## config.mk

```make
export PLATFORM = asap7
export DESIGN_NAME = deside
export DESIGN_NICKNAME = d
export VERILOG_FILES = /design/src/rtl/deside.sv
export SDC_FILE = /design/constraint.sdc
export NUM_CORES = 1
export LEC_CHECK = 0
export ABC_AREA = 1
export BUFFER_PORTS_ARGS = -buffer_cell BUFx3_ASAP7_75t_R
export CAP_MARGIN = 10
export CORE_AREA = 1 1 5.1 5.3
export CORNER = BC
export CTS_CLUSTER_DIAMETER = 30
export DETAILED_ROUTE_END_ITERATION = 16
export DIE_AREA = 0 0 6.1 6.3
export SYNTH_ARGS = -nofsm -noshare
export SYNTH_HDL_FRONTEND = slang
export SYNTH_SLANG_ARGS = --single-unit
```

## constraint.sdc

```tcl
# times in ps, capacitances in fF
create_clock -name clk -period 430 [get_ports clk]
set_input_delay 43 -clock clk [delete_from_list [all_inputs] [get_ports clk]]
set_output_delay 43 -clock clk [all_outputs]
set_load 2 [all_outputs]
```

## src/rtl/deside.sv

```systemverilog
// Registered majority-vote decider: counts yes votes across PERSON voters and
// registers the count, a strict-majority verdict and a tie flag every clock.
module deside #(
    parameter int PERSON = 6,
    localparam int CW = $clog2(PERSON + 1)
) (
    input  logic              clk,
    input  logic              reset,
    input  logic [PERSON-1:0] in,
    output logic              out,
    output logic              even,
    output logic [CW-1:0]     yes_cnt
);

    logic [CW-1:0] pop;
    logic [CW:0]   twice;
    logic [CW:0]   panel;
    logic          majority;
    logic          tie;

    always_comb begin
        pop = '0;
        for (int unsigned i = 0; i < PERSON; i++) begin
            pop = pop + CW'(in[i]);
        end
    end

    // Compare 2*yes against PERSON at CW+1 bits so no rounding or truncation occurs.
    always_comb begin
        twice    = {pop, 1'b0};
        panel    = (CW + 1)'(PERSON);
        majority = (twice > panel);
        tie      = (twice == panel);
    end

    always_ff @(posedge clk) begin
        if (reset) begin
            yes_cnt <= '0;
            out     <= 1'b0;
            even    <= 1'b0;
        end else begin
            yes_cnt <= pop;
            out     <= majority;
            even    <= tie;
        end
    end

endmodule

```

==> run summary, run 1 <==
Area grow syn2layout - 65.43%
GRT busiest layer - M3
Routed vias/inst - 2.873
Syn Area/Cell - 0.1172 um2
Worst Setup Path Type - in2reg
Sequential Power Share - 34.6%
Max-slew headroom - 75.78%
Number of global-route vias before repair - 226
Reg clk slew, reported paths - 7 ps
DRC - 0
Xor and xnor area share after synthesis - 5.069%
# IOs - 13
Crit-path max cell delay - 70 ps
Postcts setup bufs - 0
Pint - 36.70 uW
DP Cell Count - 68
Proportion of layout cells with a drive suffix above 1 - 43.90%
NumNets Final - 54
Routing usage on M3 - 2.929%
Switch share - 30.34%
Pin count of the biggest net entering global routing - 4
Max Fanout on Critical Path - 3
Largest family of logic cells by synthesized area - adder cells
GRT Util Overall - 1.924%
Critical path capture point type - register
Starting density of the core - 19.29%
HP Class - in2reg
Most frequent cells in the layout - BUFx3, INVx1, NOR2x1, DFFHQNx1
Adder-cell share of the synthesized area - 19.35%
Syn nets - 38
Global-route wire length before repair - 82 um
Port Buffers - 12
GRT M4 Usage - 2.867%
Simple-gate area share of the yosys netlist - 16.59%
Share of the clock period used by the worst path - 56.43%
# hold bufs at CTS - 0
Clock share of power - 27.6%
Die X - 6.100 um
Die Y - 6.300 um
Setup crit start kind - primary input
Worst slew pin tran - 77.49 ps
Setup violators final - 0
Worst path slowest cell - FAx1
RSZ-0062 raised after global routing - false
Post-DP HPWL - 42.50 um
Detail Route Antenna Nets - 0
Sequential share of the synthesized area - 36.87%
Mapped Area - 3.164 um2
Post-Synthesis Cells - 27
Leakage power - 2.752 nW
Arr. time, crit path - 257 ps
# H-tree levels - 1
Site Rows - 15
CTS buffer count - 3
Total number of vias - 204
VDD IR max - 1.555 mV
Final Hold Viols - 0
Comb pwr share - 37.8%
Pwr dens - 10070 nW/um2
Cell Chain, Critical Path - BUFx3 -> INVx1 -> FAx1 -> FAx1 -> NOR2x1 -> FAx1 -> NOR2x1
Antenna fix cells - 0
Max clock buf depth - 2
Root Driver - BUFx2
Drt initial violations - 10
Drt first pass iters - 2
GRT M2 Usage - 2.254%
Post-layout min period - 242.6 ps
Psw - 15.99 uW
Commonest non-fill, non-tap cell in the layout - BUFx3
Worst endpoint required time - 444 ps
Wire per inst - 0.6056 um
Netlist cell types - 9
Final Slew Violations - 0
Core Footprint - 16.40 um2
Drt total wl - 43 um
Fmax - 4.121 GHz
Compound-Gate Fraction of Synth Area - 3.687%
Gr ovfl total - 0
Post_cts resized - 0
Fin cells - 71
Final TNS setup - 0 ps
Sink Count - 4
Max-Cap Viols - 0
RePlAce Congestion - 0.4646
CTS tree - built
Status - finished clean
Most common cell on crit path - FAx1
DIE AREA - 38.43 um2
Yosys reg bits - 4
Yosys warnings - 1
Yosys cell counts (all sizes together):
library cell / number / area (um2)
FA: 3 / 0.6124
INV: 11 / 0.5103
NAND2: 2 / 0.1750
AOI21: 1 / 0.1166
DFFHQN: 4 / 1.166
NOR2: 4 / 0.3499
BUF: 1 / 0.07290
XOR2: 1 / 0.1604
power by group through the flow:
stage	Clock [mW]	Sequential, mW	Combinational, mW
2_1_floorplan	0	0.0185	0.0137
3_3_place_gp	0	0.0185	0.0201
3_5_place_dp	0	0.0185	0.0202
4_1_cts	0.0147	0.0182	0.0202
5_1_grt	0.0157	0.0183	0.0211
6_report	0.0145	0.0182	0.0199
sequential cells by signal (all words and copies together) (netlist names):
signal,flops
yes_cnt,2
even,1
out,1
per-layer routing:
| layer | vias up | share of wire (%) | wire, um |
|---|---|---|---|
| M1 | 92 | - | - |
| M2 | 90 | 21 | 9 |
| M3 | 18 | 37 | 16 |
| M4 | 4 | 30 | 13 |
| M5 | 0 | 7.0 | 3 |
| M6 | 0 | 0 | 0 |
| M7 | - | 0 | 0 |
critical path: cells and delay by family:
kind	cells	cell delay [ps]
AND/OR/NAND/NOR	2	35
buffers and inverters	2	18
adder cells (fa/ha/maj)	3	160
cell type report:
class | count | area, um2
clock buffer | 3 | 0.2187
fill | 88 | 11.17
inverter | 11 | 0.5103
multi-input combinational | 11 | 1.414
sequential | 4 | 1.166
tap | 30 | 0.8748
timing repair buffer | 12 | 1.050
stage by stage:
step / power [mW] / worst slack (ps) / utilization, % / hold WS (ps) / instance area, um2
after floorplan: 0.03212 / 177.7 / - / 38.21 / 3.164
after global placement: 0.03856 / 157.6 / 30.58 / 51.94 / 5.016
after detailed placement: 0.03867 / 155.8 / 30.58 / 52.08 / 5.016
after CTS: 0.05317 / 185.1 / 31.91 / 25.34 / 5.234
after global routing: 0.05503 / 174.9 / 31.91 / 24.57 / 5.234
final: 0.05269 / 187.4 / 31.91 / 25.10 / 5.234
worst paths after layout:
path	start	cells after the start	end	slack, ps
hold / removal	reset	2	out$_SDFF_PP0_	25
setup / recovery	in[1]	7	yes_cnt[1]$_SDFF_PP0_	187
kinds of logic after synthesis:
group,count (synthesis)
AO/OA/AOI/OAI,1
AND/OR/NAND/NOR,6
buffers and inverters,12
adder cells (fa/ha/maj),3
flip-flops,4
XOR/XNOR,1
No activity file was read; power rests on OpenSTA's default activity.
==> inputs of run 2 (changes only) <==
==> constraint.sdc (replaced) <==
# times in ps, capacitances in fF
create_clock -name clk -period 244 [get_ports clk]
set_input_delay 24.4 -clock clk [delete_from_list [all_inputs] [get_ports clk]]
set_output_delay 24.4 -clock clk [all_outputs]
set_load 2 [all_outputs]
==> run 2 against run 1 <==
Worst hold slack lost 18 ps. Critical endpoint unchanged. Critical path type unchanged. Combinational power is 87% higher. Global-route usage about the same.
==> run summary, run 2 (synthesized netlist as in run 1, its figures left out) <==
Gr ovfl total - 0
Critical path capture point type - register
CTS tree - built
Largest Register - yes_cnt
Core Footprint - 16.40 um2
Leakage power - 2.817 nW
Placed instance area - 5.103 um2
GRT Util Overall - 1.943%
Most frequent cells in the layout - BUFx3, INVx1, NOR2x1, DFFHQNx1
Share of the clock period used by the worst path - 80.36%
M4 wire len - 13 um
Drt total wl - 43 um
Post_cts resized - 0
Status - finished clean
Global-route wire length before repair - 85 um
Pint - 66.32 uW
Die Y - 6.300 um
Setup crit start kind - primary input
Final TNS setup - 0 ps
Finished layout cell area - 5.322 um2
DRC - 0
Max Fanout on Critical Path - 2
VDD IR max - 2.839 mV
Commonest non-fill, non-tap cell in the layout - BUFx3
RSZ-0062 raised after global routing - false
Max-Cap Viols - 0
Number of global-route vias before repair - 223
Port Buffers - 12
Site Rows - 15
CTS buffer count - 3
Sequential Power Share - 33.8%
Drt initial violations - 8
Root Driver - BUFx2
Routed wl M3 - 17 um
Arr. time, crit path - 210 ps
Pin count of the biggest net entering global routing - 4
Reg clk slew, reported paths - 7 ps
Clock share of power - 26.9%
Drt first pass iters - 2
Largest register FFs - 2
Post-layout min period - 196.1 ps
Postcts setup bufs - 0
# IOs - 13
Fmax - 5.100 GHz
Die X - 6.100 um
Detail Route Antenna Nets - 0
Comb pwr share - 39.2%
Wire per inst - 0.5972 um
Antenna fix cells - 0
Hold EP - yes_cnt[1]$_SDFF_PP0_
Area grow syn2layout - 68.20%
Total number of vias - 199
Power Total - 94.85 uW
Max clock buf depth - 2
RePlAce Congestion - 0.4812
Worst slew pin tran - 52.47 ps
M2 Wirelength - 9 um
Max-slew headroom - 83.60%
DIE AREA - 38.43 um2
Worst endpoint required time - 258 ps
Worst Setup Path Type - in2reg
Switch share - 30.08%
Min-Delay Path Depth - 2
Routed vias/inst - 2.764
Final Hold Viols - 0
DP Cell Count - 69
Pwr dens - 17820 nW/um2
Sink Count - 4
Post-DP HPWL - 43.20 um
NumNets Final - 55
Proportion of layout cells with a drive suffix above 1 - 45.24%
Biggest regs - yes_cnt x2, even x1, out x1
Starting density of the core - 19.29%
HP Class - in2reg
Final Slew Violations - 0
# hold bufs at CTS - 0
Setup violators final - 0
# H-tree levels - 1
Psw - 28.53 uW
Fin cells - 72
HP Start - reset
## run 2: critical path, stage by stage
cell and delay [ps]:
BUFx3 9, INVx1 8, FAx1 52, FAx1 48
NOR2x1 20, FAx1 37, NOR2x1 10
## run 2: metal layers
| metal | up-vias | track usage [%] | share of wire, % |
|---|---|---|---|
| M3 | 15 | 2.522 | 40 |
| M1 | 94 | - | - |
| M5 | 0 | 2.067 | 7.0 |
| M7 | - | 0 | 0 |
| M2 | 84 | 2.667 | 21 |
| M6 | 0 | 0 | 0 |
| M4 | 6 | 2.867 | 30 |
## run 2: metrics by stage
step / util (%) / hold slack [ps] / setup slack, ps
floorplan: - / 19.61 / 10.26
global placement: 31.11 / 33.36 / 17.85
detailed placement: 31.11 / 33.59 / 16.45
CTS: 32.44 / 6.887 / 45.95
global route: 32.44 / 6.435 / 38.76
finish: 32.44 / 6.855 / 47.93
## run 2: power groups by stage
stage	registers (mW)	logic, mW	clock network (mW)
after floorplan	0.0325	0.0241	0
after global placement	0.0326	0.0375	0
after detailed placement	0.0326	0.0377	0
after CTS	0.0321	0.0377	0.0259
after global routing	0.0322	0.0394	0.0278
final	0.0321	0.0372	0.0255
## run 2: worst max-delay path by stage
stage | startpoint | endpoint | slack [ps]
global placement | in[1] | yes_cnt[1]$_SDFF_PP0_ | 18
global route | in[1] | yes_cnt[1]$_SDFF_PP0_ | 39
finish | in[1] | yes_cnt[1]$_SDFF_PP0_ | 48
CTS | in[1] | yes_cnt[1]$_SDFF_PP0_ | 46
floorplan | in[1] | yes_cnt[1]$_SDFF_PP0_ | 10
detailed placement | in[1] | yes_cnt[1]$_SDFF_PP0_ | 16
## run 2: area by class of cell
cell class	count	area, um2
clock buffers	3	0.2187
flip-flops and latches	4	1.166
inverters	11	0.5103
fillers	93	11.08
repair buffers	13	1.137
well taps	30	0.8748
multi-input cells	11	1.414
